===== config.mk =====
export PLATFORM = ihp-sg13g2
export DESIGN_NAME = enc_tx_sched
export DESIGN_NICKNAME = d
export VERILOG_FILES = /design/src/rtl/enc_tx_sched.sv
export SDC_FILE = /design/constraint.sdc
export NUM_CORES = 1
export LEC_CHECK = 0
export BUFFER_PORTS_ARGS = -buffer_cell sg13g2_buf_2
export CAP_MARGIN = 20
export CORE_ASPECT_RATIO = 0.5
export CORE_MARGIN = 22
export CORE_UTILIZATION = 47
export CTS_BUF_LIST = sg13g2_buf_4 sg13g2_buf_8
export DETAILED_ROUTE_END_ITERATION = 7
export PLACE_DENSITY = 0.84
export SYNTH_ARGS = -nofsm -noshare
export SYNTH_HDL_FRONTEND = slang
export SYNTH_SLANG_ARGS = --single-unit
export TNS_END_PERCENT = 10

===== constraint.sdc =====
create_clock -name clk -period 1.15 [get_ports clk]
set_input_delay 0.115 -clock clk [delete_from_list [all_inputs] [get_ports clk]]
set_output_delay 0.115 -clock clk [all_outputs]
set_load 0.02 [all_outputs]

===== src/rtl/enc_tx_sched.sv =====
// Transmit scheduler: arbitrates token/data/handshake packet sources, holds the
// winning 99-bit image on pkt/pkt_avail until pkt_sent or timeout, then gaps.
module enc_tx_sched #(
  parameter int unsigned GAP_CYC     = 2,
  parameter int unsigned TIMEOUT_CYC = 200
) (
  input  logic        clk,
  input  logic        rst,
  input  logic [2:0]  req_valid,
  input  logic [98:0] req_pkt_tok,
  input  logic [98:0] req_pkt_data,
  input  logic [98:0] req_pkt_hs,
  output logic [2:0]  req_ack,
  output logic [2:0]  req_err,
  output logic [98:0] pkt,
  output logic        pkt_avail,
  input  logic        pkt_sent,
  output logic        busy,
  output logic [1:0]  cur_grant
);

  localparam int unsigned PKT_W = 99;
  localparam int unsigned TO_W  = 8;
  localparam int unsigned GAP_W = 4;

  typedef enum logic [1:0] {
    ST_IDLE = 2'd0,
    ST_SEND = 2'd1,
    ST_GAP  = 2'd2
  } state_t;

  state_t             state;
  logic               tok_pending;
  logic [TO_W-1:0]    to_cnt;
  logic [GAP_W-1:0]   gap_cnt;
  logic [1:0]         win_c;
  logic [PKT_W-1:0]   win_pkt_c;

  // Handshake first; a pending token keeps its DATA packet ahead of the next token.
  always_comb begin
    win_c = 2'd0;
    if (req_valid[2]) begin
      win_c = 2'd2;
    end else if (req_valid[1] && (tok_pending || !req_valid[0])) begin
      win_c = 2'd1;
    end else begin
      win_c = 2'd0;
    end
  end

  always_comb begin
    win_pkt_c = req_pkt_tok;
    case (win_c)
      2'd1:    win_pkt_c = req_pkt_data;
      2'd2:    win_pkt_c = req_pkt_hs;
      default: win_pkt_c = req_pkt_tok;
    endcase
  end

  always_ff @(posedge clk) begin
    if (rst) begin
      state       <= ST_IDLE;
      pkt         <= '0;
      pkt_avail   <= 1'b0;
      req_ack     <= '0;
      req_err     <= '0;
      busy        <= 1'b0;
      cur_grant   <= 2'd3;
      tok_pending <= 1'b0;
      to_cnt      <= '0;
      gap_cnt     <= '0;
    end else begin
      req_ack <= '0;
      req_err <= '0;
      case (state)
        ST_IDLE: begin
          if (|req_valid) begin
            state     <= ST_SEND;
            pkt       <= win_pkt_c;
            cur_grant <= win_c;
            pkt_avail <= 1'b1;
            busy      <= 1'b1;
            to_cnt    <= '0;
            if (win_c != 2'd0) begin
              tok_pending <= 1'b0;
            end
          end
        end
        ST_SEND: begin
          // Completion takes precedence over a coincident timeout.
          if (pkt_sent) begin
            req_ack   <= 3'b001 << cur_grant;
            pkt_avail <= 1'b0;
            gap_cnt   <= '0;
            state     <= ST_GAP;
            if (cur_grant == 2'd0) begin
              tok_pending <= 1'b1;
            end
          end else if (to_cnt == TO_W'(TIMEOUT_CYC - 1)) begin
            req_err   <= 3'b001 << cur_grant;
            pkt_avail <= 1'b0;
            gap_cnt   <= '0;
            state     <= ST_GAP;
          end else begin
            to_cnt <= to_cnt + TO_W'(1);
          end
        end
        ST_GAP: begin
          if (gap_cnt == GAP_W'(GAP_CYC - 1)) begin
            state     <= ST_IDLE;
            busy      <= 1'b0;
            cur_grant <= 2'd3;
          end else begin
            gap_cnt <= gap_cnt + GAP_W'(1);
          end
        end
        default: state <= ST_IDLE;
      endcase
    end
  end

endmodule


After elaboration in Yosys (flattened, before gate mapping)
Index checks and enable logic that the tools add are counted.
{"block": "classes", "addsub": 2, "eq_ne": 15, "shift": 1, "muxes": 30, "bitwise": 3, "reduce_logical": 19}
{"operator": "one-hot mux 99 bit (2 select lines)", "count": 1}
{"operator": "two-way mux 8 bit", "count": 3}
{"operator": "!= test 2 bit (second input constant)", "count": 8}
{"operator": "one-hot mux 8 bit (2 select lines)", "count": 1}
{"operator": "two-way mux 2 bit", "count": 7}
{"operator": "two-way mux 4 bit", "count": 3}
{"operator": "AND reduction 3 bit", "count": 4}
{"operator": "two-way mux 1 bit", "count": 9}
{"operator": "adder 8 x 1 -> 8 bit (second input constant)", "count": 1}
{"operator": "== test 8 bit (second input constant)", "count": 1}
{"operator": "one-hot mux 4 bit (2 select lines)", "count": 1}
{"operator": "nonzero test 2 bit", "count": 4}
{"operator": "one-hot mux 1 bit (2 select lines)", "count": 3}
{"operator": "one-hot mux 2 bit (3 select lines)", "count": 1}
{"operator": "OR reduction 3 bit", "count": 2}
{"operator": "AND reduction 5 bit", "count": 1}
{"operator": "adder 4 x 1 -> 4 bit (second input constant)", "count": 1}
{"operator": "== test 2 x 1 -> 1 bit (second input constant)", "count": 2}
{"operator": "== test 2 bit (second input constant)", "count": 2}
{"operator": "== test 4 x 1 -> 1 bit (second input constant)", "count": 1}
{"operator": "logical NOT 2 bit", "count": 2}
{"operator": "one-hot mux 2 bit (2 select lines)", "count": 1}
{"operator": "AND reduction 4 bit", "count": 1}
{"operator": "OR reduction 4 bit", "count": 1}
{"operator": "7 further kinds", "count": 9}
{"block": "totals", "reg_bits": 124, "input_bits": 303, "out_inout_bits": 109}

Depth between registers and ports, before layout
Gate-level depths: netlist (run 1).
{"block": "depth", "depth_word": 9, "mapped_depth": 8}

Worst setup path before layout (run 1)
OpenSTA, ideal clock, no wires.
{"block": "synth_timing", "path_type": "reg2reg", "start": "register to_cnt[0]", "end": "register gap_cnt[2]", "arrival_ns": 0.881, "required_time_ns": 1.018, "slack_ns": 0.137, "path_stages_with_launch": 7, "path_buffers": 1, "synth_period_minus_slack_ns": 1.013, "path_cell_list": "dfrbpq_1 -> and3_1 -> nand4_1 -> a21o_1 -> buf_4 -> nand2_2 -> a221oi_1"}
{"block": "synth_via", "elab_chain_len": 3}
{"element": "start: declaration", "line": "34", "rtl": "logic [TO_W-1:0] to_cnt;"}
{"element": "start signal: assignment", "line": "105", "rtl": "to_cnt <= to_cnt + TO_W'(1);"}
{"element": "== test 8 bit", "line": "99", "rtl": "end else if (to_cnt == TO_W'(TIMEOUT_CYC - 1)) begin"}
{"element": "!= test 3 bit (no source line)"}
{"element": "AND reduction 3 bit (no source line)"}
{"element": "end signal: assignment", "line": "114", "rtl": "gap_cnt <= gap_cnt + GAP_W'(1);"}
{"element": "end: declaration", "line": "35", "rtl": "logic [GAP_W-1:0] gap_cnt;"}
No other way between the ends.
A chain may end at the register's enable or synchronous reset.

Final worst setup path (run 1)
{"block": "layout_timing", "start": "register state[1]", "end": "register pkt[33]"}
{"block": "layout_via", "elab_chain_len": 2}
{"element": "start: declaration", "line": "32", "rtl": "state_t state;"}
{"element": "start signal: assignment", "line": "62", "rtl": "state <= ST_IDLE;"}
{"element": "start signal: assignment", "line": "78", "rtl": "state <= ST_SEND;"}
{"element": "start signal: assignment", "line": "95", "rtl": "state <= ST_GAP;"}
{"element": "logical NOT 2 bit", "line": "75", "rtl": "case (state)"}
{"element": "AND reduction 2 bit (no source line)"}
{"element": "end signal: assignment", "line": "79", "rtl": "pkt <= win_pkt_c;"}
{"element": "end: declaration", "line": "15", "rtl": "output logic [98:0] pkt,"}
No other way between the ends.

==> results of run 1 <==
-- Yosys cell counts, types with 2 or more instances --
master	n	area share (%)
a221oi_1	101	12
or2_1	7	0.54
buf_8	2	0.40
a21oi_1	119	9.2
a22oi_1	100	9.2
nor3_2	3	0.42
nor3_1	5	0.39
and2_1	2	0.15
buf_1	46	2.8
nand2_1	3	0.19
or3_1	2	0.22
o21ai_1	7	0.54
inv_1	106	4.9
nor2b_1	4	0.31
nand4_1	3	0.28
nand2b_1	7	0.54
nand3_1	7	0.54
nor2_1	15	0.93
buf_2	14	1.1
buf_4	13	1.6
and3_1	2	0.22
dfrbpq_1	124	52
-- routing by layer --
| metal | vias up | GRT usage, % | share of wire, % |
|---|---|---|---|
| Metal1 | 3969 | - | - |
| Metal2 | 3626 | 35.5 | 57 |
| Metal3 | 415 | 16.4 | 36 |
| Metal4 | 2 | 0.781 | 7.0 |
| Metal5 | - | 0 | 0.0049 |
-- through the flow --
| stage | area (µm²) | total power (µW) | setup TNS, ns | hold slack [ns] | worst slack (ns) |
|---|---|---|---|---|---|
| global route | 18600 | 14900 | -0.953 | 0.0326 | -0.0448 |
| finish | 18600 | 14300 | 0 | 0.0448 | 0.0201 |
| global placement | 17100 | 9520 | -0.0492 | 0.288 | -0.0165 |
| floorplan | 12600 | 8210 | 0 | 0.232 | 0.137 |
| detailed placement | 17100 | 9620 | -1.63 | 0.294 | -0.112 |
| CTS | 18400 | 14300 | -0.0261 | 0.0290 | -0.0130 |
-- state kept, by name, summed over array words and instances (netlist names) --
name	count
gap_cnt	4
tok_pending	1
req_ack	3
state	2
req_err	3
pkt	99
busy	1
cur_grant	2
to_cnt	8
pkt_avail	1
-- logic make-up after synthesis --
family,Yosys count,share of synthesized area (%)
other,1,0.0618
flip-flops,124,51.7
XOR/XNOR,2,0.247
AO/OA/AOI/OAI,329,31.7
AND/OR/NAND/NOR,67,5.47
buffers and inverters,181,10.8
-- area by class of cell --
| class | instances | area share (%) |
|---|---|---|
| inverters | 106 | 3.11 |
| flip-flops and latches | 124 | 32.7 |
| clock buffers | 49 | 6.22 |
| clock inverters | 4 | 0.117 |
| tie cells | 124 | 4.84 |
| multi-input cells | 398 | 23.8 |
| repair buffers | 571 | 29.2 |
-- power breakdown --
| group | switching, µW | internal, µW |
|---|---|---|
| Combinational | 1580 | 1310 |
| Sequential | 221 | 6610 |
| Clock | 1500 | 3120 |
| Total | 3300 | 11000 |
-- worst register-to-register path, stage delays in order (launching register included) --
cell and delay [ns]:
dfrbpq_2 0.19, or2_1 0.11, or2_1 0.13, buf_8 0.09, buf_8 0.08, buf_8 0.08, buf_8 0.08, buf_8 0.07
a221oi_1 0.15
-- worst max path at each step --
stage / startpoint / to / slack [ns] / cells past startpoint
final: state[1] / pkt[33] / 0.02 / 8
after CTS: tok_pending / pkt[41] / -0.01 / 7
after detailed placement: state[0] / pkt[33] / -0.11 / 8
after global placement: tok_pending / pkt[37] / -0.02 / 6
after floorplan: to_cnt[0] / gap_cnt[2] / 0.14 / 6
after global routing: state[1] / pkt[13] / -0.04 / 8
-- repair_timing --
action	4_1_cts	5_1_grt
pin swaps	4	18
resized for setup	6	26
endpoints found under the setup margin	68	96
hold buffers	0	0
setup buffers	3	10
==> results.md, run 1 <==
* Status: finished, violations left
* Failing checks: max-fanout violations
* Startpoint types: flip-flop
* Most common cell after layout, fill and taps aside: buf_2
* Yosys reg bits at 124
* Grt total ovfl at 0
* Worst skew pair latency at 0.29 ns
* Slew @ Worst Pin at 0.256 ns
* Min-delay worst type: in2reg
* Hold endpoint: pkt[79]
* Die Width at 268 µm
* Top Family by Delay on Critical Path: buffers and inverters
* Total GRT Usage at 12.5%
* Reg area at just over 0.006 mm²
* CTS sink cnt at about 120
* FF-to-FF End: pkt[33]
* I/O pins at 412
* Layout Nets at approximately 1700
* Final worst path period share at between 90% and 100%
* LEAKAGE at between 0.5 and 0.6 µW
* Port bufs at about 400
* Synthesized area at ~0.012 mm²
* Crit path buf inv count at 5
* Worst EP arrival at between 1 and 1.5 ns
* Clock Root Buffer: buf_8
* Max transition margin at roughly nine tenths
* Max-fanout violation count at 1
* DRC violations left at 0
* CP Cell Sequence: or2_1 -> or2_1 -> buf_8 -> buf_8 -> buf_8 -> buf_8 -> buf_8 -> a221oi_1
* # setup viols final at 0
* Core Util, Final at roughly three quarters
* Die Ht at about 160 µm
* Multi-input combinational cell area at 0.00442 mm²
* Clock transition at path regs at approximately 0.020 ns
* Final Hold Fails at 0
* Starting Density at between 40% and 50%
* Vias per cell at roughly 5.8
* Gpl congestion at 0.615
* Metal2 WL at approximately 23 mm
* Die Footprint at about 0.042 mm²
* Kind of end point of the critical path: flip-flop
* Area delta synth->final at 58.1%
* F_max at 885 MHz
* TritonCTS Buffers at about 50
* Share of layout cells above drive strength 1 at 39.0%
* Post-Layout Cell Count at approximately 1400
* Period minus WS final at between 1 and 1.5 ns
* Critical path's slowest cell: dfrbpq_2
* Initial antenna violation count at 0
* Avg Cell Area, Syn at roughly 17 µm²
* Most frequent cells in the layout: buf_2, tiehi, dfrbpq_1
* Vias in the first global route at between 7000 and 8000
* First-pass GRT wire length at a little under 60 mm
* Gate Count Post-Synth at a little over 700
* # Taps at 0
* Fillcell total at roughly 1100
* Worst path max stage delay at approximately 0.19 ns
* Reg2reg path depth at 8
* Core ar. at 0.0245 mm²
* Post-synthesis cell type count at 34
* Crit path kind: reg2reg
* Pwr dens at roughly 770 mW/mm²
* Warnings, synthesis at 1
* Clock Skew at roughly 0.0085 ns
* Hold Startpoint: req_pkt_tok[79]
* Reg2Reg Setup Slack at between 0.02 and 0.025 ns
* H-tree depth at 5
* Routed wl Metal3 at ~15 mm
* Critical path required time at about 1.3 ns
* Worst-path maximum fanout at 8
* WL/cell at ~30 µm
* Hold-critical path depth at 3
* Largest net degree at the start of global routing at 17
* Reg-to-reg startpoint: state[1]
* ANT cells at 0
* ANT nets after route at 0
* RSZ-0062 raised after global routing: true
* CTS tree: built
* Worst path most repeated cell: buf_8
* DR iter-0 viols at 630
* Row count at 29
* DP HPWL at 34.7 mm
* Sequential share of the synthesized area at 51.7%
* Routed wire length at 41.1 mm
* Max Root-Sink Buffers at 3
* DRT Pass-1 Iters at 4
* Predominant post-synthesis flop cell: dfrbpq_1
* Max cap viols at 0
* Peak VDD IR at 0.0113 V
* Slew Limit Fails at 0
* Placed instance count at approximately 1300
* Metal4 wire length at around 2.9 mm
* Total number of vias at about 8000
Power figures use the tool's default switching activity.
==> inputs of run 2 (changes only) <==
--- a/config.mk
+++ b/config.mk
@@ -8,7 +8,6 @@
 export BUFFER_PORTS_ARGS = -buffer_cell sg13g2_buf_2
 export CAP_MARGIN = 20
 export CORE_ASPECT_RATIO = 0.5
-export CORE_MARGIN = 22
 export CORE_UTILIZATION = 47
 export CTS_BUF_LIST = sg13g2_buf_4 sg13g2_buf_8
 export DETAILED_ROUTE_END_ITERATION = 7
==> run 2 against run 1 <==
Count of clock-buffer cells in the layout unchanged. Cell area rose by 0.48%. The flow finishes with violations (max-fanout violations, negative setup slack). Sequential power is essentially flat. Highest routed layer is now Metal4.
==> results.md, run 2 (same netlist as run 1, synthesis figures left out) <==
* Largest net degree at the start of global routing at 17 (unchanged)
* Routed wl Metal3 at 14.3 mm (-2.6%)
* Internal at 11100 µW (+0.13%)
* Reg area at 0.00608 mm² (about the same)
* P_sw at 3290 µW (-0.58%)
* Reg-to-reg startpoint: to_cnt[0]
* Die Footprint at 0.0380 mm² (-8.9%)
* WHS at 0.0403 ns (-0.00451 ns)
* ANT cells at 0 (unchanged)
* Reg2Reg Setup Slack at -0.01 ns (-0.03 ns)
* Die Width at 259 µm (-3.4%)
* Final worst path period share at 101% (+2.9 points)
* DRT Pass-1 Iters at 5 (+1)
* Largest register FFs at 99 (unchanged)
* Final Hold Fails at 0 (unchanged)
* Biggest register: pkt
* Slew @ Worst Pin at 0.249 ns (-0.00767 ns)
* First-pass GRT wire length at 56.6 mm (-4.9%)
* Crit path kind: reg2reg
* Pwr dens at 768 mW/mm² (-0.51%)
* Worst skew pair latency at 0.30 ns (about the same)
* Status: finished, violations left
* DP HPWL at 32.4 mm (-6.4%)
* Total GRT Usage at 12.9% (+0.43 points)
* Critical path's slowest cell: or4_1
* Metal4 wire length at 3.16 mm (+9.3%)
* Layout Nets at 1657 (-1.2%)
* CTS tree: built
* Peak VDD IR at 0.00756 V (-33%)
* Worst-path maximum fanout at 4 (-4)
* Fillcell total at 1054 (+0.29%)
* CP Cell Sequence: and3_1 -> nand4_1 -> or4_1 -> nor2_1
* # Taps at 0 (unchanged)
* Logic gate share of total power at 20.2% (about the same)
* Hold endpoint: pkt[91]
* Kind of end point of the critical path: flip-flop
* Row count at 29 (unchanged)
* Vias in the first global route at 7763 (-2.3%)
* Clock Skew at 0.00893 ns (+0.000409 ns)
* Max Root-Sink Buffers at 3 (unchanged)
* FF-to-FF End: req_err[1]
* Startpoint types: flip-flop
* Min-delay worst type: in2reg
* ANT nets after route at 0 (unchanged)
* TritonCTS Buffers at 49 (unchanged)
* Routed wire length at 39.7 mm (-3.4%)
* Vias per cell at 5.95 (+2.2%)
* Pwr Total at 14300 µW (about the same)
* I/O pins at 412 (unchanged)
* Biggest regs: pkt: 99 flops, to_cnt: 8 flops, gap_cnt: 4 flops
* DRC violations left at 0 (unchanged)
* # setup viols final at 1 (+1)
* Max-fanout violation count at 1 (unchanged)
* Hold-critical path depth at 3 (unchanged)
* Clock network power share at 32.2% (about the same)
* Multi-input combinational cell area at 0.00443 mm² (+0.12%)
* Hold-fix buffers at CTS at 0 (unchanged)
* Hold Startpoint: req_pkt_hs[91]
* Total number of vias at 8069 (+0.71%)
* Gpl congestion at 0.615 (about the same)
* Final worst slack at -0.0127 ns (-0.0328 ns)
* Die Ht at 147 µm (-5.8%)
* Sw Share at 22.9% (-0.13 points)
* Crit path buf inv count at 0 (-5)
* Worst EP arrival at 1.32 ns (+0.05 ns)
* Share of layout cells above drive strength 1 at 40.0% (+0.94 points)
* Critical path required time at 1.30 ns (about the same)
* Max cap viols at 0 (unchanged)
* Most frequent cells in the layout: buf_2, tiehi, dfrbpq_1
* Clock transition at path regs at 0.02 ns (about the same)
* Grt total ovfl at 0 (unchanged)
* Period minus WS final at 1.16 ns (+0.0328 ns)
* Clock Root Buffer: buf_8
* Seq pwr share at 47.6% (about the same)
* Starting Density at 48.0% (unchanged)
* Slew Limit Fails at 0 (unchanged)
* Max transition margin at 90.1% (+0.31 points)
* CTS sink cnt at 124 (unchanged)
* Failing checks: max-fanout violations, negative setup slack
* F_max at 860 MHz (-2.8%)
* H-tree depth at 5 (unchanged)
* RSZ-0062 raised after global routing: true
* Most common cell after layout, fill and taps aside: buf_2
* Worst path max stage delay at 0.31 ns (+0.12 ns)
* Reg2reg path depth at 4 (-4)
* Metal2 WL at 22.2 mm (-5.4%)
* Area delta synth->final at 58.8%
* DR iter-0 viols at 710 (+13%)
* LEAKAGE at 0.519 µW (-1.0%)
* Top Family by Delay on Critical Path: simple AND/OR/NAND/NOR gates
* Port bufs at 411 (unchanged)
* Core Util, Final at 76.3% (+0.36 points)
* Core ar. at 0.0245 mm² (unchanged)
* CP startpoint: to_cnt[0]
* WL/cell at 29.3 µm (-1.9%)
* Initial antenna violation count at 0 (unchanged)
## run 2: cell types whose count changed in the layout (fill, tap and decap cells not counted), moves of 4 or more
cell and delta:
buf_2 -8, buf_8 +5, buf_1 -22, buf_16 +4
## run 2: cell type report
type / instances / share of cell area [%]
Sequential cell: 124 / 32.6
Timing Repair Buffer: 551 / 29.5
Multi-Input combinational cell: 398 / 23.7
Clock buffer: 49 / 6.19
Tie cell: 124 / 4.82
Inverter: 106 / 3.09
Clock inverter: 4 / 0.117
## run 2: worst max-delay path by stage
stage | to | slack, ns | cells after the start
5_1_grt | pkt[74] | -0.07 | 7
2_1_floorplan | gap_cnt[2] | 0.14 | 6
3_3_place_gp | pkt[63] | 0.02 | 6
4_1_cts | pkt[74] | -0.02 | 7
6_report | req_err[1] | -0.01 | 4
3_5_place_dp | pkt[59] | -0.05 | 7
## run 2: stage by stage
stage / std cells / setup TNS, ns / setup WS [ns] / area [µm²]
4_1_cts: 1352 / -0.0183 / -0.0183 / 18300
6_report: 1356 / -0.0127 / -0.0127 / 18700
3_5_place_dp: 1297 / -0.874 / -0.0480 / 17100
5_1_grt: 1356 / -0.635 / -0.0713 / 18700
2_1_floorplan: 827 / 0 / 0.137 / 12600
3_3_place_gp: 1297 / 0 / 0.0155 / 17100
## run 2: power by group through the flow
stage	Clock [µW]	Combinational (µW)	Sequential [µW]
finish	4620	2890	6830
global route	4880	3130	6870
CTS	4650	2760	6820
detailed placement	0	2740	6860
global placement	0	2660	6840
floorplan	0	1080	7130
## run 2: repair_timing
item	in CTS	in global routing
pin swaps	3	31
setup buffers	2	4
hold endpoints to repair	0	0
resized for setup	1	47
setup endpoints to repair	31	96
## run 2: layer usage
metal	part of all wire, %	track usage, %	up-vias
Metal5	0	0	-
Metal4	8.0	0.619	0
Metal3	36	17.4	466
Metal2	56	35.8	3677
Metal1	-	-	3926
## run 2: tightest hold or removal path, cell delays in order
cell and delay (ns):
buf_2 0.06, a21oi_1 0.06, a221oi_1 0.06
